$ cat src/rtl/usb_tx_pkg.sv
// usb_tx_pkg: shared states, packet encodings, PID/SYNC bytes and CRC16 helpers for the USB TX sequencer.
package usb_tx_pkg;

    typedef enum logic [3:0] {
        S_IDLE, S_SYNC, S_PID, S_PAYLOAD, S_CRC_LO, S_CRC_HI, S_DRAIN, S_EOP, S_EOP_J
    } state_t;

    typedef enum logic [1:0] {
        PKT_NONE  = 2'b00,
        PKT_DATA0 = 2'b01,
        PKT_ACK   = 2'b10,
        PKT_NAK   = 2'b11
    } pkt_t;

    localparam logic [7:0] SYNC_BYTE = 8'h80;
    localparam logic [7:0] PID_DATA0 = 8'hC3;
    localparam logic [7:0] PID_ACK   = 8'hD2;
    localparam logic [7:0] PID_NAK   = 8'h5A;

    // USB polynomial 0x8005 in bit-reversed form, since bytes are processed LSB first
    localparam logic [15:0] CRC16_POLY_REFL = 16'hA001;
    localparam logic [15:0] CRC16_INIT      = 16'hFFFF;

    function automatic logic [15:0] crc16_byte(input logic [15:0] crc, input logic [7:0] data);
        logic [15:0] c;
        c = crc;
        for (int i = 0; i < 8; i++)
            c = (c >> 1) ^ ((c[0] ^ data[i]) ? CRC16_POLY_REFL : 16'h0000);
        return c;
    endfunction

    function automatic logic [7:0] pid_byte(input pkt_t kind);
        return kind == PKT_DATA0 ? PID_DATA0 : kind == PKT_ACK ? PID_ACK : PID_NAK;
    endfunction

endpackage

$ cat src/rtl/usb_crc16.sv
// usb_crc16: byte-wise USB CRC16 register with synchronous clear and per-byte update.
module usb_crc16
    import usb_tx_pkg::*;
(
    input  logic        clk,
    input  logic        n_rst,
    input  logic        clear,
    input  logic        update,
    input  logic [7:0]  data,
    output logic [15:0] crc
);

    logic [15:0] crc_next;

    assign crc_next = crc16_byte(crc, data);

    always_ff @(posedge clk or negedge n_rst) begin
        if (!n_rst)
            crc <= CRC16_INIT;
        else if (clear)
            crc <= CRC16_INIT;
        else if (update)
            crc <= crc_next;
    end

endmodule

$ cat src/rtl/tx_packet_sequencer.sv
// tx_packet_sequencer: feeds SYNC, PID, payload, CRC16 and EOP bytes to the USB TX shifter.
// Define TX_WATCHDOG_EN to abort a stalled packet with tx_error and a forced EOP.
module tx_packet_sequencer
    import usb_tx_pkg::*;
#(
    parameter int unsigned BIT_CYCLES  = 8,
    parameter int unsigned MAX_PAYLOAD = 64
`ifdef TX_WATCHDOG_EN
    ,
    parameter int unsigned WDOG_CYCLES = 256
`endif
) (
    input  logic       clk,
    input  logic       n_rst,
    input  logic [1:0] tx_packet,
    input  logic [7:0] tx_packet_data,
    input  logic [6:0] buffer_occupancy,
    input  logic       shifter_ready,
    output logic [7:0] tx_data,
    output logic       load_enable,
    output logic       get_tx_packet_data,
    output logic       eop,
    output logic       tx_transfer_active,
    output logic       tx_error
);

    localparam int TW = $clog2(2 * BIT_CYCLES);

    state_t        state;
    pkt_t          kind;
    logic [6:0]    byte_cnt;
    logic [TW-1:0] tcnt;
    logic          ready_q;
    logic          take;
    logic          wdog_hit;
    logic [15:0]   crc;

    // one load per shifter_ready pulse: act only on its first cycle
    assign take = shifter_ready && !ready_q;

    usb_crc16 crc16 (
        .clk    (clk),
        .n_rst  (n_rst),
        .clear  (state == S_IDLE && tx_packet != PKT_NONE),
        .update (state == S_PAYLOAD && take && buffer_occupancy != 7'd0),
        .data   (tx_packet_data),
        .crc    (crc)
    );

`ifdef TX_WATCHDOG_EN
    localparam int WW = $clog2(WDOG_CYCLES) + 1;
    logic [WW-1:0] wdog;
    logic          waiting;
    assign waiting  = state inside {S_SYNC, S_PID, S_PAYLOAD, S_CRC_LO, S_CRC_HI, S_DRAIN};
    assign wdog_hit = waiting && !shifter_ready && wdog == WW'(WDOG_CYCLES - 1);
    always_ff @(posedge clk or negedge n_rst) begin
        if (!n_rst)
            wdog <= '0;
        else
            wdog <= (waiting && !shifter_ready && !wdog_hit) ? wdog + 1'b1 : '0;
    end
`else
    assign wdog_hit = 1'b0;
`endif

    always_ff @(posedge clk or negedge n_rst) begin
        if (!n_rst) begin
            state              <= S_IDLE;
            kind               <= PKT_NONE;
            byte_cnt           <= '0;
            tcnt               <= '0;
            ready_q            <= 1'b0;
            tx_data            <= '0;
            load_enable        <= 1'b0;
            get_tx_packet_data <= 1'b0;
            eop                <= 1'b0;
            tx_transfer_active <= 1'b0;
            tx_error           <= 1'b0;
        end else begin
            ready_q            <= shifter_ready;
            load_enable        <= 1'b0;
            get_tx_packet_data <= 1'b0;
            if (wdog_hit) begin
                tx_error <= 1'b1;
                eop      <= 1'b1;
                tcnt     <= '0;
                state    <= S_EOP;
            end else begin
                case (state)
                    S_IDLE: if (tx_packet != PKT_NONE) begin
                        kind               <= pkt_t'(tx_packet);
                        byte_cnt           <= buffer_occupancy;
                        tx_transfer_active <= 1'b1;
                        tx_error           <= 1'b0;
                        state              <= S_SYNC;
                    end
                    S_SYNC: if (kind == PKT_DATA0 && byte_cnt > 7'(MAX_PAYLOAD)) begin
                        tx_error           <= 1'b1;
                        tx_transfer_active <= 1'b0;
                        state              <= S_IDLE;
                    end else if (take) begin
                        load_enable <= 1'b1;
                        tx_data     <= SYNC_BYTE;
                        state       <= S_PID;
                    end
                    S_PID: if (take) begin
                        load_enable <= 1'b1;
                        tx_data     <= pid_byte(kind);
                        state       <= kind != PKT_DATA0 ? S_DRAIN : byte_cnt == 7'd0 ? S_CRC_LO : S_PAYLOAD;
                    end
                    S_PAYLOAD: if (buffer_occupancy == 7'd0) begin
                        tx_error <= 1'b1;
                        state    <= S_DRAIN;
                    end else if (take) begin
                        load_enable        <= 1'b1;
                        get_tx_packet_data <= 1'b1;
                        tx_data            <= tx_packet_data;
                        byte_cnt           <= byte_cnt - 7'd1;
                        state              <= byte_cnt == 7'd1 ? S_CRC_LO : S_PAYLOAD;
                    end
                    S_CRC_LO: if (take) begin
                        load_enable <= 1'b1;
                        tx_data     <= ~crc[7:0];
                        state       <= S_CRC_HI;
                    end
                    S_CRC_HI: if (take) begin
                        load_enable <= 1'b1;
                        tx_data     <= ~crc[15:8];
                        state       <= S_DRAIN;
                    end
                    S_DRAIN: if (take) begin
                        eop   <= 1'b1;
                        tcnt  <= '0;
                        state <= S_EOP;
                    end
                    S_EOP: if (tcnt == TW'(2 * BIT_CYCLES - 1)) begin
                        eop   <= 1'b0;
                        tcnt  <= '0;
                        state <= S_EOP_J;
                    end else begin
                        tcnt <= tcnt + 1'b1;
                    end
                    S_EOP_J: if (tcnt == TW'(BIT_CYCLES - 1)) begin
                        tcnt               <= '0;
                        tx_transfer_active <= 1'b0;
                        state              <= S_IDLE;
                    end else begin
                        tcnt <= tcnt + 1'b1;
                    end
                    default: state <= S_IDLE;
                endcase
            end
        end
    end

endmodule

$ cat config.mk
export PLATFORM = ihp-sg13g2
export DESIGN_NAME = tx_packet_sequencer
export DESIGN_NICKNAME = d
export VERILOG_FILES = /design/src/rtl/usb_tx_pkg.sv /design/src/rtl/usb_crc16.sv /design/src/rtl/tx_packet_sequencer.sv
export SDC_FILE = /design/constraint.sdc
export NUM_CORES = 1
export LEC_CHECK = 0
export ABC_CLOCK_PERIOD_IN_PS = 1700
export BUFFER_PORTS_ARGS = -buffer_cell sg13g2_buf_4
export CAP_MARGIN = 20
export CORE_ASPECT_RATIO = 0.7
export CORE_MARGIN = 20
export CORE_UTILIZATION = 59
export CTS_CLUSTER_DIAMETER = 60
export DETAILED_ROUTE_END_ITERATION = 16
export GPL_TIMING_DRIVEN = 0
export PLACE_DENSITY_LB_ADDON = 0.05
export RECOVER_POWER = 25
export SLEW_MARGIN = 20
export SYNTH_ARGS = -nofsm -noshare
export SYNTH_HDL_FRONTEND = slang
export SYNTH_SLANG_ARGS = --single-unit
$ cat constraint.sdc
create_clock -name clk -period 1.7 [get_ports clk]
set_clock_uncertainty 0.05 [all_clocks]
set_input_delay 0.17 -clock clk [delete_from_list [all_inputs] [get_ports clk]]
set_output_delay 0.17 -clock clk [all_outputs]
set_load 0.02 [all_outputs]
==> flow_metrics.py, run 1 <==
metrics = {
    "yosys": {
        "syn-num-nets": 337,
        "synth_common_cells": "dfrbpq_1, o21ai_1, a21oi_1, nand2_1, nor2_1",
        "ys_seq_area_frac": 0.461,
        "yosys_warnings": 1,
        "synth_area_leaders": "dfrbpq_1, o21ai_1, a21oi_1, xnor2_1, nand2_1",
        "yosysTopAreaCellShare": 0.461,
        "yosysTopAreaCell": "dfrbpq_1",
        "ys_seq_elements": 47,
        "yosys_most_used_dff": "dfrbpq_1",
        "synth_cells": 317,
        "synth.most_common_cell": "dfrbpq_1",
        "syn_area_sq_um": 4990,
        "ys_types": 35,
        "syn_area_per_cell_sq_um": 15.8,
    },
    "drt": {
        "routed_wirelength_um": 9920,
        "dr_wl_metal4_um": 402,
        "wl_per_cell_um": 25.9,
        "metal2Wirelength_um": 4440,
        "ant_nets": 0,
        "wl_metal3_um": 5050,
        "drcViolationCount": 0,
        "drtIter0Drc": 184,
        "drt_first_pass_iters": 4,
        "via_per_inst": 6.51,
        "num_vias": 2493,
    },
    "final_layout": {
        "fin_cells": 383,
        "fin_util": 0.735,
        "final_layout_size_suffix_gt1_frac": 0.167,
        "postLayoutCellArea_sq_um": 5780,
        "antenna_cells": 0,
        "area_growth_pct": 15.8,
        "fin_nets": 404,
        "num-fill-cells": 365,
    },
    "global_routing": {
        "grt_pass1_vias": 2513,
        "overflow": 0,
        "grt_max_degree": 9,
        "antenna_found_initial": 0,
        "grt_pass1_wl_um": 15600,
        "track_usage": 0.0798,
    },
    "worst_setup_path": {
        "r2r_slack_ps": 100,
        "worst-r2r-cell-count": 10,
        "crit_path_end_kind": "flip-flop",
        "crit_type": "reg2reg",
        "start_kind": "flip-flop",
        "timing.critical_path.cells": "buf_4 -> buf_1 -> nand3b_1 -> a21o_2 -> a221oi_1 -> buf_4 -> buf_16 -> buf_2 -> nor2_2 -> a21oi_2",
        "worstReg2RegStart": "state[0]$_DFFE_PN0P_",
        "slowest_delay_ps": 210,
        "cp.required_ps": 1760,
        "path_max_fanout": 8,
        "path_buf_inv": 5,
        "crit_arrival_ps": 1660,
        "cp_common_cell": "buf_4",
        "slowest_stage": "a21o_2",
        "critPathTopFamily": "buffers and inverters",
        "timing.rr.end": "tx_data[6]$_DFFE_PN0P_",
    },
    "clock_network": {
        "clock_latency_ps": 230,
        "cts.sinks": 47,
        "numCtsBuffers": 9,
        "cts_tree": "done",
        "clkTransAtPathRegs_ps": 50,
        "cts_buffer_depth": 2,
        "h-tree-depth": 3,
        "cts.root.buffer_cell": "buf_4",
    },
    "power_and_ir_drop": {
        "switching_power_mw": 1.61,
        "power_density_nw_per_um2": 850,
        "power.internal_mw": 3.31,
        "pwr-share-comb": 0.431,
        "p_total_mw": 4.92,
        "switching_share": 0.327,
        "ir_drop_mv": 7.93,
        "p_leak_nw": 168,
        "seqPwrFrac": 0.482,
        "power.share.clock": 0.087,
    },
    "timing": {
        "hold_viol": 0,
        "finalSetupViolCount": 0,
        "drv_slew": 0,
        "slew-limit-headroom": 0.852,
        "timing.fmax_mhz": 623,
        "worst_pin_slew_ps": 372,
        "fin_crit_ps": 1600,
        "fin_crit_sh": 0.944,
        "finalSetupTns_ps": 0,
        "drv_fanout": 0,
        "setup_ws_ps": 95.3,
        "rsz0062_at_grt": "false",
        "holdWs_ps": 84.5,
    },
    "floorplan": {
        "die_area_sq_um": 17500,
        "dieWidth_um": 150,
        "rows": 19,
        "tap_cells": 0,
        "ioPinCount": 33,
        "fp.dieH_um": 117,
        "start_util": 0.635,
        "core_area_sq_um": 7860,
    },
    "placed_design": {
        "post_dp_cell_area_sq_um": 5610,
        "dp_slack_ps": 0.309,
        "portBuffers": 32,
        "dp_cells": 370,
        "place.detailed.hpwl_um": 7960,
        "place_congestion": 0.480,
    },
    "worst_hold_path": {
        "hp-class": "in2reg",
        "hold_depth": 3,
        "hold_start": "tx_packet[1]",
        "min_to": "kind[1]$_DFFE_PN0P_",
    },
    "flow_run": {
        "max_cap_violations": 0,
    },
    "outcome": {
        "status": "complete, no violations",
    },
}
final cells by class:
type                            count  area [sq um]  area share
Buffer                             16           192      0.0333
Clock buffer                        9           131      0.0226
Clock inverter                      1          5.44    0.000942
Inverter                           18          99.8      0.0173
Multi-Input combinational cell    236          2410       0.417
Sequential cell                    47          2300       0.398
Timing Repair Buffer               56           642       0.111
cell usage in the layout, fill, tap and decap left out, types with 2 or more instances in the layout:
master and count:
a21o_1 5, a21oi_1 27, a21oi_2 2, a221oi_1 4, a22oi_1 17, and2_1 11
and3_1 2, buf_1 28, buf_2 9, buf_4 40, dfrbpq_1 47, inv_1 18
mux2_1 7, nand2_1 27, nand2b_1 5, nand3_1 12, nand3b_1 3, nand4_1 4
nor2_1 20, nor2_2 5, nor2b_1 5, nor3_1 5, nor4_1 5, o21ai_1 37
or2_1 2, xnor2_1 16, xor2_1 8
per-layer routing:
layer	GRT usage	up-vias	part of all wire
Metal5	0	-	0.0030
Metal4	0.00155	2	0.041
Metal3	0.145	87	0.51
Metal2	0.175	1119	0.45
Metal1	-	1285	-
cells by family (layout without fill, tap and decap cells):
logic type	count (synthesis)	after routing	share of synthesized area
xor+xnor	24	24	0.0698
compound gates	93	93	0.186
flops	47	47	0.461
buf+inv	34	100	0.0585
mux	7	7	0.0254
simple gates	112	112	0.199
worst max path at each step:
stage,from,to,slack [ps],cells after the start
3_5_place_dp,state[0]$_DFFE_PN0P_,crc16.crc[0]$_DFFE_PN1P_,0.3,11
3_3_place_gp,state[3]$_DFFE_PN0P_,crc16.crc[0]$_DFFE_PN1P_,210,8
5_1_grt,state[0]$_DFFE_PN0P_,tx_data[6]$_DFFE_PN0P_,2,10
6_report,state[0]$_DFFE_PN0P_,tx_data[6]$_DFFE_PN0P_,100,10
4_1_cts,state[2]$_DFFE_PN0P_,tx_data[5]$_DFFE_PN0P_,7,10
2_1_floorplan,byte_cnt[2]$_DFFE_PN0P_,tx_data[5]$_DFFE_PN0P_,430,8
tightest hold or removal path, cell delays in order:
cell     delay (ps)
buf_4            60
a22oi_1          70
inv_1            30
sequential cells by signal (all words and copies together), names as in the netlist:
register and cells:
tx_data 8, crc16.crc 16, kind 2, tx_error 1, get_tx_packet_data 1, state 4
tcnt 4, tx_transfer_active 1, load_enable 1, eop 1, ready_q 1, byte_cnt 7
power by group through the flow:
stage	Sequential [mW]	Clock, mW	Combinational (mW)
final	2.37	0.428	2.12
after global placement	2.37	0	1.99
after detailed placement	2.39	0	2.07
after CTS	2.37	0.439	2.09
after global routing	2.41	0.478	2.31
after floorplan	2.41	0	1.41
timing repair:
action                                  4_1_cts  5_1_grt
endpoints found under the setup margin       10       23
hold endpoints to repair                      1        0
hold buffers                                  1        0
setup buffers                                 2        0
pin swaps                                     1        0
resized for setup                             1        6
(Power assumes the default switching activity.)
==> run 2: changes to the inputs <==
--- a/config.mk
+++ b/config.mk
@@ -13,7 +13,6 @@
 export CORE_UTILIZATION = 59
 export CTS_CLUSTER_DIAMETER = 60
 export DETAILED_ROUTE_END_ITERATION = 16
-export GPL_TIMING_DRIVEN = 0
 export PLACE_DENSITY_LB_ADDON = 0.05
 export RECOVER_POWER = 25
 export SLEW_MARGIN = 20
==> flow_metrics.py, run 2 (same netlist as run 1, synthesis figures left out) <==
metrics = {
    "outcome": {
        "status": "complete, no violations",
    },
    "floorplan": {
        "fp.dieH_um": 117,
        "core_area_sq_um": 7860,
        "tap_cells": 0,
        "start_util": 0.635,
        "die_area_sq_um": 17500,
        "rows": 19,
        "ioPinCount": 33,
        "dieWidth_um": 150,
    },
    "final_layout": {
        "layout_common_cells": "dfrbpq_1, buf_4, o21ai_1",
        "largest_reg_flops": 16,
        "final_layout_size_suffix_gt1_frac": 0.139,
        "antenna_cells": 0,
        "area_growth_pct": 13.1,
        "num-fill-cells": 358,
        "mostFrequentLayoutCell": "dfrbpq_1",
        "fin_nets": 395,
        "largest-register": "crc16.crc",
        "reg.largest.list": "crc16.crc x16, tx_data x8, byte_cnt x7",
        "postLayoutCellArea_sq_um": 5650,
    },
    "timing": {
        "hold_viol": 0,
        "worst_pin_slew_ps": 398,
        "rsz0062_at_grt": "false",
        "drv_slew": 0,
        "drv_fanout": 0,
        "finalSetupViolCount": 0,
        "fin_crit_ps": 1560,
        "finalSetupTns_ps": 0,
        "timing.fmax_mhz": 640,
        "fin_crit_sh": 0.919,
        "slew-limit-headroom": 0.841,
    },
    "global_routing": {
        "track_usage": 0.0759,
        "grt_pass1_vias": 2484,
        "grt_max_degree": 9,
        "grt_pass1_wl_um": 15000,
        "overflow": 0,
        "antenna_found_initial": 0,
    },
    "placed_design": {
        "place.detailed.hpwl_um": 7690,
        "post_dp_cell_area_sq_um": 5500,
        "place_congestion": 0.488,
        "portBuffers": 32,
    },
    "power_and_ir_drop": {
        "switching_share": 0.326,
        "switching_power_mw": 1.56,
        "power.internal_mw": 3.22,
        "power.share.clock": 0.088,
        "pwr-share-comb": 0.415,
        "ir_drop_mv": 9.44,
        "seqPwrFrac": 0.497,
        "p_leak_nw": 174,
        "power_density_nw_per_um2": 846,
    },
    "worst_hold_path": {
        "min_to": "kind[0]$_DFFE_PN0P_",
        "hp-class": "in2reg",
        "hold_depth": 3,
        "hold_start": "tx_packet[0]",
    },
    "clock_network": {
        "cts.root.buffer_cell": "buf_4",
        "cts_resized": 0,
        "clock_latency_ps": 230,
        "post-cts-setup-buffer-count": 0,
        "holdBufCountCts": 1,
        "numCtsBuffers": 9,
        "clkTransAtPathRegs_ps": 50,
        "cts_buffer_depth": 2,
        "cts.sinks": 47,
        "cts_tree": "done",
        "h-tree-depth": 3,
    },
    "worst_setup_path": {
        "slowest_delay_ps": 360,
        "timing.critical_path.cells": "buf_1 -> nand2b_1 -> a21o_1 -> a221oi_1 -> buf_2 -> nor2_1 -> a21oi_1",
        "critPathTopFamily": "compound AO/OA/AOI/OAI gates",
        "crit_type": "reg2reg",
        "crit_arrival_ps": 1610,
        "slowest_stage": "a221oi_1",
        "path_max_fanout": 7,
        "worstReg2RegStart": "state[2]$_DFFE_PN0P_",
        "path_buf_inv": 2,
        "cp.required_ps": 1750,
        "timing.rr.end": "tx_data[0]$_DFFE_PN0P_",
        "start_kind": "flip-flop",
        "worst-r2r-cell-count": 7,
        "crit_path_end_kind": "flip-flop",
        "r2r_slack_ps": 140,
    },
    "drt": {
        "drt_first_pass_iters": 4,
        "drcViolationCount": 0,
        "via_per_inst": 6.45,
        "ant_nets": 0,
        "drtIter0Drc": 145,
        "routed_wirelength_um": 9450,
        "num_vias": 2412,
        "wl_per_cell_um": 25.3,
    },
    "flow_run": {
        "max_cap_violations": 0,
    },
}
==> run 2: cell types whose count changed in the layout (fill, tap and decap cells not counted), sizes merged <==
cell  delta
buf      -9
==> run 2: worst max path at each step <==
stage,from,end,slack (ps),cells after the start
global placement,buffer_occupancy[3],byte_cnt[2]$_DFFE_PN0P_,250,9
floorplan,byte_cnt[2]$_DFFE_PN0P_,tx_data[5]$_DFFE_PN0P_,430,8
CTS,state[3]$_DFFE_PN0P_,tx_data[0]$_DFFE_PN0P_,150,7
detailed placement,state[3]$_DFFE_PN0P_,tx_data[0]$_DFFE_PN0P_,160,7
finish,state[2]$_DFFE_PN0P_,tx_data[0]$_DFFE_PN0P_,140,7
global route,state[2]$_DFFE_PN0P_,tx_data[0]$_DFFE_PN0P_,40,7
==> run 2: final cells by class <==
cell class	instances	area, sq um	area share
flip-flops and latches	47	2300	0.408
multi-input cells	236	2400	0.425
clock buffers	9	131	0.0231
clock inverters	1	5.44	0.000964
inverters	18	99.8	0.0177
repair buffers	63	709	0.126
==> run 2: metal layers <==
metal	routed length, um	track usage
Metal2	4240	0.160
Metal5	0	0
Metal4	248	0
Metal3	4960	0.144
==> run 2: metrics by stage <==
| step | power (mW) | std cells | hold slack (ps) | setup slack, ps | util |
|---|---|---|---|---|---|
| 2_1_floorplan | 3.82 | 317 | 152 | 429 | - |
| 3_3_place_gp | 4.32 | 363 | 216 | 250 | 0.700 |
| 3_5_place_dp | 4.36 | 363 | 217 | 157 | 0.700 |
| 4_1_cts | 4.79 | 374 | 81.0 | 145 | 0.720 |
| 5_1_grt | 5.07 | 374 | 81.2 | 40.7 | 0.718 |
| 6_report | 4.78 | 374 | 91.7 | 137 | 0.718 |
==> run 2: tightest hold or removal path, stage by stage <==
cell	delay, ps
buf_4	60
a22oi_1	80
inv_1	30
==> run 2: power by group through the flow <==
stage	Sequential, mW	Combinational, mW	Clock [mW]
after global routing	2.41	2.18	0.475
after floorplan	2.41	1.41	0
after detailed placement	2.39	1.97	0
after CTS	2.37	1.98	0.434
final	2.37	1.98	0.422
after global placement	2.38	1.93	0
